[config.mk]
export PLATFORM = asap7
export DESIGN_NAME = uart_rx
export DESIGN_NICKNAME = d
export VERILOG_FILES = /design/src/rtl/uart_pkg.sv /design/src/rtl/sync_2ff.sv /design/src/rtl/uart_rx.sv
export SDC_FILE = /design/constraint.sdc
export NUM_CORES = 1
export LEC_CHECK = 0
export ABC_AREA = 1
export BUFFER_PORTS_ARGS = -buffer_cell BUFx4_ASAP7_75t_R
export CORE_UTILIZATION = 30
export CORNER = TC
export CTS_CLUSTER_DIAMETER = 50
export DETAILED_ROUTE_END_ITERATION = 7
export GPL_ROUTABILITY_DRIVEN = 1
export PLACE_DENSITY = 0.49
export SYNTH_ARGS = -nofsm -noshare
export SYNTH_HDL_FRONTEND = slang
export SYNTH_SLANG_ARGS = --single-unit
[constraint.sdc]
# times in ps, capacitances in fF
create_clock -name clk -period 333 [get_ports clk]
set_clock_uncertainty 5 [all_clocks]
set_input_delay 0 -clock clk [delete_from_list [all_inputs] [get_ports clk]]
set_output_delay 0 -clock clk [all_outputs]
set_load 2 [all_outputs]
[src/rtl/uart_pkg.sv]
// Shared types and constants for the UART receive path.
// Latency: n/a (declarations only).
// Backpressure: n/a (declarations only).
package uart_pkg;

    // Receiver FSM states; IDLE is the only non-busy state.
    typedef enum logic [2:0] {
        IDLE,
        START,
        DATA,
        STOP,
        WAIT_IDLE
    } uart_rx_state_t;

    // Frame format is 8N1; the datapath width is tied to this value.
    localparam int DATA_BITS = 8;

    // Level the serial line rests at between frames.
    localparam logic UART_IDLE_LEVEL = 1'b1;

endpackage

[src/rtl/sync_2ff.sv]
// Generic 1-bit two-flop synchronizer for asynchronous inputs.
// Latency: 2 clk cycles from d to q.
// Backpressure: none (free-running level path).
//
// Ports:
//   clk      - destination clock, rising edge
//   reset_n  - asynchronous active-low reset; both flops load RST_VAL
//   d        - asynchronous input
//   q        - synchronized output
module sync_2ff #(
    parameter logic RST_VAL = 1'b0
) (
    input  logic clk,
    input  logic reset_n,
    input  logic d,
    output logic q
);

    logic meta;

    always_ff @(posedge clk or negedge reset_n) begin
        if (!reset_n) begin
            meta <= RST_VAL;
            q    <= RST_VAL;
        end else begin
            meta <= d;
            q    <= meta;
        end
    end

endmodule

[src/rtl/uart_rx.sv]
// 8N1 UART receiver: oversamples rx, recovers bytes LSB-first, flags bad stop bits.
// Latency: data_valid about 3 + H + 9*CLKS_PER_BIT cycles after rx falls, H = (CLKS_PER_BIT-1)/2.
// Backpressure: none; uart_data is held until the next good byte, pulses are single-cycle.
//
// Ports:
//   clk         - system clock, rising edge
//   reset_n     - asynchronous active-low reset
//   rx          - raw serial line, asynchronous, idle high
//   uart_data   - last correctly framed byte, held until replaced
//   data_valid  - one-cycle pulse when uart_data is updated
//   frame_error - one-cycle pulse when the stop bit samples low
//   busy        - high whenever the FSM is outside IDLE
//
// CLKS_PER_BIT must be >= 4 so the half-bit point and bit counter are meaningful.
module uart_rx
    import uart_pkg::*;
#(
    parameter int CLKS_PER_BIT = 868
) (
    input  logic                 clk,
    input  logic                 reset_n,
    input  logic                 rx,
    output logic [DATA_BITS-1:0] uart_data,
    output logic                 data_valid,
    output logic                 frame_error,
    output logic                 busy
);

    localparam int CNT_W = $clog2(CLKS_PER_BIT);
    localparam int IDX_W = $clog2(DATA_BITS);

    localparam logic [CNT_W-1:0] HALF_CNT = CNT_W'((CLKS_PER_BIT - 1) / 2);
    localparam logic [CNT_W-1:0] LAST_CNT = CNT_W'(CLKS_PER_BIT - 1);
    localparam logic [IDX_W-1:0] LAST_IDX = IDX_W'(DATA_BITS - 1);

    logic rx_s;

    uart_rx_state_t       state,      state_nxt;
    logic [CNT_W-1:0]     clk_cnt,    clk_cnt_nxt;
    logic [IDX_W-1:0]     bit_idx,    bit_idx_nxt;
    logic [DATA_BITS-1:0] shift,      shift_nxt;
    logic [DATA_BITS-1:0] data_nxt;
    logic                 valid_nxt;
    logic                 ferr_nxt;

    // Flops reset to the idle level so a reset release never looks like a start edge.
    sync_2ff #(
        .RST_VAL (UART_IDLE_LEVEL)
    ) u_rx_sync (
        .clk     (clk),
        .reset_n (reset_n),
        .d       (rx),
        .q       (rx_s)
    );

    always_comb begin
        state_nxt   = state;
        clk_cnt_nxt = clk_cnt;
        bit_idx_nxt = bit_idx;
        shift_nxt   = shift;
        data_nxt    = uart_data;
        valid_nxt   = 1'b0;
        ferr_nxt    = 1'b0;

        case (state)
            IDLE: begin
                clk_cnt_nxt = '0;
                bit_idx_nxt = '0;
                if (rx_s != UART_IDLE_LEVEL) begin
                    state_nxt = START;
                end
            end

            START: begin
                // Re-check the line mid start bit; a short low pulse is a glitch.
                if (clk_cnt == HALF_CNT) begin
                    clk_cnt_nxt = '0;
                    bit_idx_nxt = '0;
                    state_nxt   = (rx_s == UART_IDLE_LEVEL) ? IDLE : DATA;
                end else begin
                    clk_cnt_nxt = clk_cnt + CNT_W'(1);
                end
            end

            DATA: begin
                // Counter is already phase-aligned to bit centres by START.
                if (clk_cnt == LAST_CNT) begin
                    clk_cnt_nxt        = '0;
                    shift_nxt[bit_idx] = rx_s;
                    if (bit_idx == LAST_IDX) begin
                        state_nxt = STOP;
                    end else begin
                        bit_idx_nxt = bit_idx + IDX_W'(1);
                    end
                end else begin
                    clk_cnt_nxt = clk_cnt + CNT_W'(1);
                end
            end

            STOP: begin
                // Leaving at the stop-bit centre leaves half a bit of slack for the next start edge.
                if (clk_cnt == LAST_CNT) begin
                    clk_cnt_nxt = '0;
                    if (rx_s == UART_IDLE_LEVEL) begin
                        data_nxt  = shift;
                        valid_nxt = 1'b1;
                        state_nxt = IDLE;
                    end else begin
                        ferr_nxt  = 1'b1;
                        state_nxt = WAIT_IDLE;
                    end
                end else begin
                    clk_cnt_nxt = clk_cnt + CNT_W'(1);
                end
            end

            WAIT_IDLE: begin
                // A held-low line (break) must not be read as a stream of new frames.
                clk_cnt_nxt = '0;
                if (rx_s == UART_IDLE_LEVEL) begin
                    state_nxt = IDLE;
                end
            end

            default: begin
                state_nxt   = IDLE;
                clk_cnt_nxt = '0;
                bit_idx_nxt = '0;
            end
        endcase
    end

    always_ff @(posedge clk or negedge reset_n) begin
        if (!reset_n) begin
            state       <= IDLE;
            clk_cnt     <= '0;
            bit_idx     <= '0;
            shift       <= '0;
            uart_data   <= '0;
            data_valid  <= 1'b0;
            frame_error <= 1'b0;
            busy        <= 1'b0;
        end else begin
            state       <= state_nxt;
            clk_cnt     <= clk_cnt_nxt;
            bit_idx     <= bit_idx_nxt;
            shift       <= shift_nxt;
            uart_data   <= data_nxt;
            data_valid  <= valid_nxt;
            frame_error <= ferr_nxt;
            busy        <= (state_nxt != IDLE);
        end
    end

endmodule

* Word-level counts from Yosys, hierarchy flattened
Index checks and enable logic that the tools add are counted.
** Cells by class
- Add/subtract/negate cells :: 2
- $mul :: 0
- Div/mod/pow operators :: 0
- $lt $le $gt $ge :: 2
- Equal/unequal tests :: 10
- Shift-type cells :: 0
- Multiplexer cells :: 25
- Bitwise operators :: 1
- Reductions and logical operators :: 8
** Operator list (number)
- $mux W3 :: 10
- $mux W10 :: 2
- $pmux W10 S2 :: 1
- $pmux W3 S5 :: 1
- $add A10 B1 Y10 const B :: 1
- $eq A10 B10 Y1 const B :: 1
- $eq A10 B9 Y1 const B :: 1
- $pmux W3 S3 :: 1
- $bwmux W8 :: 1
- $mux W1 :: 7
- $eq A3 B2 Y1 const B :: 2
- $eq A3 B3 Y1 const B :: 2
- $ne A2 B2 Y1 const B :: 3
- $lt A3 B4 Y1 const B :: 1
- $reduce_and A4 Y1 :: 1
- $reduce_or A2 Y1 :: 2
- $add A3 B1 Y3 const B :: 1
- $demux W1 S3 :: 1
- $eq A3 B1 Y1 const B :: 1
- $ge A3 B1 Y1 const B :: 1
- $logic_not A3 Y1 :: 1
- $reduce_and A3 Y1 :: 1
- $reduce_bool A3 Y1 :: 1
- $mux W2 :: 1
- 3 further kinds :: 3
** Word-level totals
- Bits in registers :: 37
- Latch bits :: 0
- Memory bits (writable) :: 0
- Memory bits (read-only) :: 0
- Input port bits :: 3
- Output and inout bits :: 11
- Word-level logic and storage cells :: 58
- Memories :: 0

* Depth between registers and ports, before layout
Gate-level depths: netlist of run 1.
- Depth in word-level cells :: 5
- Depth in mapped cells :: 10
- Mapped depth without buffers :: 8

* By module
Synthesis of run 1 repeated with hierarchy kept, for this count alone.
** Unflattened totals
- Cell total of the unflattened synthesis :: 223
- Area total of the unflattened synthesis :: 32.047 sq um
** Modules (own cells, without submodules)
- uart_rx :: instances 1, cells each 218, area an instance 31.099 sq um, seq. area each 13.268 sq um
- sync_2ff :: instances 1, cells each 5, area an instance 0.948 sq um, seq. area each 0.758 sq um

* Worst setup path before layout of run 1
OpenSTA, ideal clock, no wires.
- Path type :: flip-flop to flip-flop
- Start :: reg clk_cnt[8]
- End :: reg uart_data[6]
- Library setup time :: 26.9 ps
- Arrival time :: 253.7 ps
- Required time :: 301.1 ps
- Slack :: 47.4 ps
- Cell stages (with the launch flop) :: 11
- Buffers on the path :: 2
- Period minus slack after synthesis :: 285.6 ps
- Cell sequence :: DFFASRHQNx1 -> INVx3 -> NAND2x2 -> NOR2x2 -> INVx2 -> NOR2x2 -> AND3x1 -> BUFx6f -> BUFx12f -> NAND2x2 -> OAI21x1
** On the way
- Longest elaborated chain between the ends :: 2
** RTL lines
- start, declared :: line uart_rx.sv:39 : logic [CNT_W-1:0] clk_cnt, clk_cnt_nxt;
- start signal, assigned :: line uart_rx.sv:145 : clk_cnt <= clk_cnt_nxt;
- $eq A10 B10 Y1 :: line uart_rx.sv:102 : if (clk_cnt == LAST_CNT) begin
- $reduce_and A3 Y1 (no line)
- end signal, assigned :: line uart_rx.sv:148 : uart_data <= data_nxt;
- end, declared :: line uart_rx.sv:23 : output logic [DATA_BITS-1:0] uart_data,
No other way between the ends.
A chain may end at the register's enable or synchronous reset.

* Worst setup path in the final report of run 1
- Start :: reg clk_cnt[8]
- End :: reg uart_data[5]
The elaborated chain is that of the path after synthesis.

==> results of run 1 <==
[flip-flops by register name, indices dropped and copies added, names as in the netlist]
name,flops
clk_cnt,10
u_rx_sync.q,1
frame_error,1
bit_idx,3
data_valid,1
u_rx_sync.meta,1
state,3
shift,8
uart_data,8
busy,1
[cells by family after synthesis]
family                    after synthesis  synth area share (%)
DFF                                    37                  43.7
AOI/OAI and AO/OA                      37                  13.0
and+or+nand+nor                        98                  33.5
buffers and inverters                  50                  8.69
xor gates and xnor gates                2                  1.00
other                                   1                 0.136
[what timing repair did]
item | 4_1_cts | 5_1_grt
hold buffers | 6 | 0
endpoints found under the hold margin | 38 | 0
endpoints found under the setup margin | 0 | 0
[final cells by class]
type | instances | area (um^2) | share of cell area (%)
Sequential cell | 37 | 14.0 | 37.1
Inverter | 43 | 1.94 | 5.13
Clock inverter | 2 | 0.204 | 0.539
Clock buffer | 6 | 0.569 | 1.50
Timing Repair Buffer | 23 | 2.11 | 5.59
Multi-Input combinational cell | 137 | 15.2 | 40.2
Tap cell | 74 | 2.16 | 5.70
Tie cell | 37 | 1.62 | 4.28
[synth_stat cells (all sizes together)]
cell,count,share of area (%)
INV,43,6.0
DFFASRHQN,37,44
OAI21,29,11
NAND2,28,8.0
NOR2,20,6.0
NAND3,17,8.9
AND3,12,3.3
AND2,8,2.2
BUF,7,2.6
NOR3,6,3.0
AO21,5,1.4
AND4,3,0.95
AOI21,2,0.73
OR2,2,0.55
XOR2,2,1.0
OA21,1,0.32
OR3,1,0.27
OR4,1,0.32
TIEHI,1,0.14
[placed cells by master, fill, tap and decap left out, drive strengths merged]
cell type / count
INV: 45
DFFASRHQN: 37
TIEHI: 37
OAI21: 29
BUF: 29
NAND2: 28
NOR2: 20
NAND3: 17
AND3: 12
AND2: 8
NOR3: 6
AO21: 5
AND4: 3
XOR2: 2
OR2: 2
AOI21: 2
OR4: 1
OR3: 1
OA21: 1
[how the worst min path moves through the flow]
stage / startpoint / endpoint / slack (ps) / cells past startpoint
6_report: reset_n / bit_idx[1]$_DFFE_PN0P_ / 0.4 / 3
2_1_floorplan: reset_n / u_rx_sync.meta$_DFF_PN1_ / -32 / 0
3_5_place_dp: rx / u_rx_sync.meta$_DFF_PN1_ / 8 / 1
3_3_place_gp: rx / u_rx_sync.meta$_DFF_PN1_ / 8 / 1
5_1_grt: rx / u_rx_sync.meta$_DFF_PN1_ / 2 / 5
4_1_cts: reset_n / bit_idx[1]$_DFFE_PN0P_ / 1 / 3
[critical path, cell delays in order, from the launching register on]
cell and delay [ps]:
DFFASRHQNx1 87, INVx3 23, NAND2x2 13, NOR2x2 14, INVx2 15, NOR2x2 25, AND3x1 31, BUFx3 41
NAND2x1 19, OAI21x1 11
[routing by layer]
metal / vias to the layer above / wire (um) / share of wire (%) / track usage [%]
M1: 784 / - / - / -
M2: 1021 / 220 / 46 / 9.98
M3: 38 / 219 / 46 / 7.63
M4: 9 / 22 / 4.6 / 1.38
M5: 0 / 13 / 2.7 / 1.83
M6: 0 / 0 / 0 / 0
M7: - / 0 / 0 / 0
[power by group through the flow]
stage | clock, mW | sequential [mW] | combinational, mW
2_1_floorplan | 0 | 0.0796 | 0.00431
3_3_place_gp | 0 | 0.0796 | 0.00783
3_5_place_dp | 0 | 0.0796 | 0.00783
4_1_cts | 0.0835 | 0.0766 | 0.00896
5_1_grt | 0.0874 | 0.0765 | 0.00973
6_report | 0.0805 | 0.0766 | 0.00890
[stage by stage]
step	instances	hold slack (ps)	instance area, um^2	utilization, %
finish	359	0.392	37.8	36.9
global route	359	2.28	37.8	36.9
CTS	359	1.22	37.8	36.9
detailed placement	345	7.55	36.6	35.7
global placement	345	7.51	36.6	35.7
floorplan	261	-31.7	33.6	-
==> metrics, run 1 <==
status finished, final reports clean; vias in the first global route 1,772; Net Sw Frac 33.9%; global route overflow 0; cell internal pwr 0.110 mW; Critical Path Source clk_cnt[8]$_DFF_PN0_; clock buffer depth 2; H-tree levels 2; Fin Setup TNS 0 ps; clock root buffer BUFx2; first-pass GRT wire length 812 um; Via Count 1,852; Post-Route WL 477 um; Peak VDD IR 1560 uV; largest net degree at the start of global routing 38; minimum clock period 308 ps; Post-CTS Resized 0; post-route ant nets 0; Worst Path Required 364 ps; Inserted Clock Buffers 5; DRC Markers 0; Starting Density 31.3%; initial drt markers 34; layout cell share with drive strength beyond 1 18.6%; worst-path fanout max 17; GRT Util Overall 4.21%; setup repair after global routing missed its margin false; crit end category register; reg-to-reg startpoint clk_cnt[8]$_DFF_PN0_; CTS tree built; Area growth syn-to-layout 18.0%; I/O Buffers 13; worst setup path endpoint uart_data[5]$_DFFE_PN0P_; Netlist cell types 26; die area 152 um^2; Fmax achieved 3250 MHz; num ports 14; HP Class in -> async; Critical Path AT 339 ps; Worst-Skew Late Latency 56 ps; Mapped Area 32.1 um^2; worst reg-to-reg setup slack 25 ps; total power 0.166 mW; post-route setup slack 25.2 ps; r2r endpoint uart_data[5]$_DFFE_PN0P_; DP Wirelength 371 um; Die H 12.3 um; number of max-cap violations 0; kind of critical path reg -> reg; Die Wd 12.3 um; Sw Pwr 0.0563 mW; Clk pin slew, worst setup/hold paths 39 ps; transition time of the tightest slew-check pin 165 ps; Syn Inst Count 225; clock power share 48.5%; Syn Area/Cell 0.142 um^2; fin nets 287; Gate power share 5.4%; Seq/Total Area, Yosys 43.7%; diode count 0; R2R depth 9; FP Rows 37; DP Worst Slack 27.4 ps; yosys warns 1; Max Slew Vio Count 0; share of power burned in registers 46.1%; Wirelength per Cell 1.33 um; CP Launch Type register; DR vias/cell 5.16; core box area 102 um^2; gpl congestion 0.504; final worst path period share 92.4%; Pwr Density 4390 nW/um^2; final setup vio count 0; Final Hold Viols 0; Fillers 528; Max transition margin 48.6%; post-synthesis register bit count 37; post-CTS setup buffers 0; iteration count of the initial detailed-routing pass 2; # clock sinks 37; Leak 27.9 nW
No activity file was read; power rests on OpenSTA's default activity.
==> run 2: changes to the inputs <==
- CORE_MARGIN: default -> 1
- CORE_UTILIZATION: 30 -> 31
- PLACE_DENSITY: 0.49 -> 0.5
==> run 2 against run 1 <==
Sequential power about the same. Largest cell class unchanged. Global-route usage about the same. Non-clock buffer count up 3. Hold slack better by 3.2 ps. Cell count up 0.84%. Sequential share of layout area down 0.18 points. Die area down 2.7%. Clock power down 7.1%. Power down 3.4%. Flip-flop and latch count unchanged.
==> metrics, run 2 (synthesized netlist as in run 1, its figures left out) <==
r2r endpoint uart_data[1]$_DFFE_PN0P_; DP Wirelength 369 um; DRC Markers 0; critical path's most frequent cell NOR2x2; number of max-cap violations 0; first-pass GRT wire length 815 um; Worst-Skew Late Latency 54 ps; kind of critical path reg -> reg; slowest CP cell DFFASRHQNx1; minimum clock period 303 ps; flip-flop count of the largest register after layout 10; layout cell share with drive strength beyond 1 19.4%; Final Hold Slack 3.58 ps; H-tree levels 2; I/O Buffers 13; iteration count of the initial detailed-routing pass 3; crit-path cells INVx3 > NAND2x2 > NOR2x2 > INVx2 > NOR2x2 > AND3x1 > BUFx3 > NAND2x1 > OAI21x1; Final Hold Viols 0; Clk pin slew, worst setup/hold paths 36 ps; Inserted Clock Buffers 5; initial drt markers 37; fin nets 290; Post-Route WL 483 um; slowest cell delay on critical path 86 ps; final worst path period share 91.1%; Max transition margin 48.6%; Reg with most FFs clk_cnt; gpl congestion 0.505; most frequent cells in the layout INVx1 (40), DFFASRHQNx1 (37), TIEHIx1 (37); reg-to-reg startpoint clk_cnt[8]$_DFF_PN0_; num ports 14; transition time of the tightest slew-check pin 165 ps; GRT Util Overall 4.25%; clock root buffer BUFx2; largest net degree at the start of global routing 38; Starting Density 31.8%; CTS tree built; clock buffer depth 2; setup repair after global routing missed its margin false; Area growth syn-to-layout 18.6%; crit end category register; final setup vio count 0; Die Wd 12.2 um; diode count 0; vias in the first global route 1,788; Pwr Density 4220 nW/um^2; core box area 101 um^2; Peak VDD IR 1250 uV; Fin Setup TNS 0 ps; Wirelength per Cell 1.33 um; Fmax achieved 3300 MHz; post-route ant nets 0; Post-CTS Resized 0; DR vias/cell 5.10; R2R depth 9; Via Count 1,847; biggest regs clk_cnt (10), shift (8), uart_data (8); Leak 28.4 nW; Worst Path Required 363 ps; Max Slew Vio Count 0; Critical Path AT 334 ps; # clock sinks 37; HP Class in -> async; status finished, final reports clean; worst-path fanout max 17; most common cell after layout, fill and taps aside INVx1; post-CTS setup buffers 0; CP Launch Type register; die area 148 um^2; global route overflow 0; Die H 12.2 um; worst reg-to-reg setup slack 30 ps; FP Rows 37
==> run 2: cell types whose count changed in the layout (fill, tap and decap cells not counted), sizes merged <==
cell,change
BUF,+3
==> run 2: worst max-delay path by stage <==
stage                                     endpoint  slack, ps  depth (start not counted)            startpoint
after detailed placement  uart_data[1]$_DFFE_PN0P_         28                          9  clk_cnt[8]$_DFF_PN0_
after floorplan           uart_data[6]$_DFFE_PN0P_         47                         10  clk_cnt[8]$_DFF_PN0_
after global routing      uart_data[5]$_DFFE_PN0P_         15                          9  clk_cnt[8]$_DFF_PN0_
after CTS                 uart_data[1]$_DFFE_PN0P_         26                          9  clk_cnt[8]$_DFF_PN0_
final                     uart_data[1]$_DFFE_PN0P_         30                          9  clk_cnt[8]$_DFF_PN0_
after global placement    uart_data[5]$_DFFE_PN0P_         32                          9  clk_cnt[8]$_DFF_PN0_
==> run 2: cell type report <==
type	instances	area [um^2]
Fill cell	545	62.9
Multi-Input combinational cell	137	15.2
Timing Repair Buffer	26	2.38
Tap cell	74	2.16
Inverter	43	1.94
Clock inverter	2	0.160
Tie cell	37	1.62
Clock buffer	6	0.539
Sequential cell	37	14.0
==> run 2: worst max-delay path: cells and delay by family (launching register included) <==
kind | cells | cell delay (ps)
DFF | 1 | 86
and+or+nand+nor | 5 | 100
AOI/OAI and AO/OA | 1 | 10
buffers and inverters | 3 | 79
==> run 2: what timing repair did <==
item	in CTS	in global routing
endpoints found under the hold margin	38	0
hold buffers	6	0
endpoints found under the setup margin	0	0
==> run 2: metrics by stage <==
stage / cells / util [%] / worst slack [ps] / cell area, um^2 / power, mW
2_1_floorplan: 261 / - / 47.4 / 33.6 / 0.0839
3_3_place_gp: 348 / 36.6 / 31.7 / 36.9 / 0.0874
3_5_place_dp: 348 / 36.6 / 28.2 / 36.9 / 0.0874
4_1_cts: 362 / 37.7 / 26.2 / 38.0 / 0.163
5_1_grt: 362 / 37.7 / 14.7 / 38.0 / 0.168
6_report: 362 / 37.7 / 29.7 / 38.0 / 0.160
==> run 2: metal layers <==
| layer | track usage, % | wire length (um) |
|---|---|---|
| M2 | 9.75 | 218 |
| M5 | 1.35 | 10 |
| M6 | 0 | 0 |
| M7 | 0 | 0 |
| M3 | 8.25 | 222 |
| M4 | 1.52 | 31 |
==> run 2: where the power goes <==
| part | leakage (nW) | switching, mW | internal [mW] |
|---|---|---|---|
| logic | 22.1 | 0.00711 | 0.00180 |
| registers | 5.54 | 0.000148 | 0.0765 |
| clock network | 0.759 | 0.0467 | 0.0281 |
| total | 28.4 | 0.0540 | 0.106 |
==> run 3: changes to the inputs <==
- PLACE_DENSITY: 0.5 -> 0.52
- clock period: 333 -> 270 ps (I/O delays scaled with it)
==> run 3 against run 2 <==
Flip-flop and latch count unchanged. Register-to-register slack lost 21 ps. Core utilization grew 2.9 points. Cell count up 7.5%. Largest cell class unchanged. Sequential power grew 23%. Via count is 11% higher. Cell area up 7.6%. Die area unchanged. Critical path type unchanged.
==> metrics, run 3 (synthesized netlist as in run 1, its figures left out) <==
DRC Markers 0; reg-to-reg startpoint clk_cnt[6]$_DFF_PN0_; worst-path fanout max 7; Max transition margin 48.5%; Leak 35.4 nW; Starting Density 31.8%; global route overflow 0; Area growth syn-to-layout 27.6%; number of non-filler instances in the completed layout 389; biggest regs clk_cnt (10), shift (8), uart_data (8); iteration count of the initial detailed-routing pass 2; transition time of the tightest slew-check pin 165 ps; vias in the first global route 1,913; flip-flop count of the largest register after layout 10; H-tree levels 2; Fin Setup TNS 0 ps; gpl congestion 0.526; Via Count 2,059; core box area 101 um^2; Fillers 535; setup repair after global routing missed its margin true; Inserted Clock Buffers 5; Max Slew Vio Count 0; num ports 14; final setup vio count 0; die area 148 um^2; most frequent cells in the layout INVx1 (40), DFFASRHQNx1 (37), TIEHIx1 (37); HP Class in -> async; DP Worst Slack 3.35 ps; Reg with most FFs clk_cnt; initial drt markers 16; most common cell after layout, fill and taps aside INVx1; number of max-cap violations 0; post-route ant nets 0; Die Wd 12.2 um; kind of critical path reg -> reg; Worst-Skew Late Latency 54 ps; layout cell share with drive strength beyond 1 27.0%; # clock sinks 37; clock root buffer BUFx2; post-route setup slack 8.44 ps; R2R depth 7; final worst path period share 96.9%; DR vias/cell 5.29; Critical Path Source clk_cnt[6]$_DFF_PN0_; CP Launch Type register; worst reg-to-reg setup slack 8 ps; crit end category register; minimum clock period 262 ps; CTS tree built; Peak VDD IR 1950 uV; Wirelength per Cell 1.28 um; Critical Path AT 294 ps; clock buffer depth 2; Inst Count DP 366; Pwr Density 5230 nW/um^2; Fmax achieved 3820 MHz; DP Wirelength 388 um; diode count 0; Clk pin slew, worst setup/hold paths 37 ps; first-pass GRT wire length 869 um; worst setup path endpoint clk_cnt[4]$_DFF_PN0_; GRT Util Overall 4.46%; Die H 12.2 um; Worst Path Required 302 ps; FP Rows 37; I/O Buffers 13; r2r endpoint clk_cnt[4]$_DFF_PN0_; Final Hold Viols 0; status finished, final reports clean; fin nets 317; largest net degree at the start of global routing 38; Post-Route WL 498 um
[run 3: power by group]
part	leakage (nW)	switching, mW	internal, mW
combinational	28.8	0.00879	0.00222
sequential	5.54	0.000183	0.0944
clock	1.02	0.0551	0.0534
total	35.4	0.0641	0.150
[run 3: layer usage]
layer  up-vias  GRT usage [%]  wire (um)
M1         844              -          -
M2        1159           10.9        228
M3          43           8.36        233
M4          13           1.18         23
M5           0           1.46         12
M6           0              0          0
M7           -              0          0
[run 3: cell type report]
type	instances	area [um^2]	area share, %
Sequential cell	37	14.0	34.3
Tie cell	37	1.62	3.96
Tap cell	74	2.16	5.27
Timing Repair Buffer	53	5.03	12.3
Clock buffer	8	0.846	2.07
Multi-Input combinational cell	137	15.3	37.3
Inverter	43	1.95	4.78
[run 3: worst min path at each step]
| stage | startpoint | endpoint | slack [ps] |
|---|---|---|---|
| 2_1_floorplan | reset_n | u_rx_sync.meta$_DFF_PN1_ | -32 |
| 3_3_place_gp | rx | u_rx_sync.meta$_DFF_PN1_ | 8 |
| 3_5_place_dp | rx | u_rx_sync.meta$_DFF_PN1_ | 8 |
| 4_1_cts | reset_n | bit_idx[0]$_DFFE_PN0P_ | 6 |
| 5_1_grt | reset_n | bit_idx[0]$_DFFE_PN0P_ | 7 |
| 6_report | reset_n | bit_idx[0]$_DFFE_PN0P_ | 3 |
[run 3: critical path, stage by stage, from the launching register on]
cell         delay [ps]
DFFASRHQNx1          79
BUFx6f               27
AND2x2               21
NAND3x1              18
OAI21x1              19
NAND2x1              21
BUFx3                27
AND3x1               27
[run 3: per-stage QoR]
| step | instance area (um^2) | power (mW) | hold slack [ps] | util, % |
|---|---|---|---|---|
| 2_1_floorplan | 33.7 | 0.103 | -31.7 | - |
| 5_1_grt | 40.9 | 0.221 | 7.17 | 40.6 |
| 3_5_place_dp | 38.7 | 0.108 | 7.55 | 38.4 |
| 6_report | 40.9 | 0.214 | 2.70 | 40.6 |
| 4_1_cts | 40.0 | 0.216 | 6.16 | 39.6 |
| 3_3_place_gp | 38.7 | 0.108 | 7.53 | 38.4 |
[run 3: repair_timing]
action                     4_1_cts  5_1_grt
gates resized for setup          0        4
setup buffers                    0        9
hold buffers                     6        0
hold endpoints to repair        38        0
setup endpoints to repair        0       18
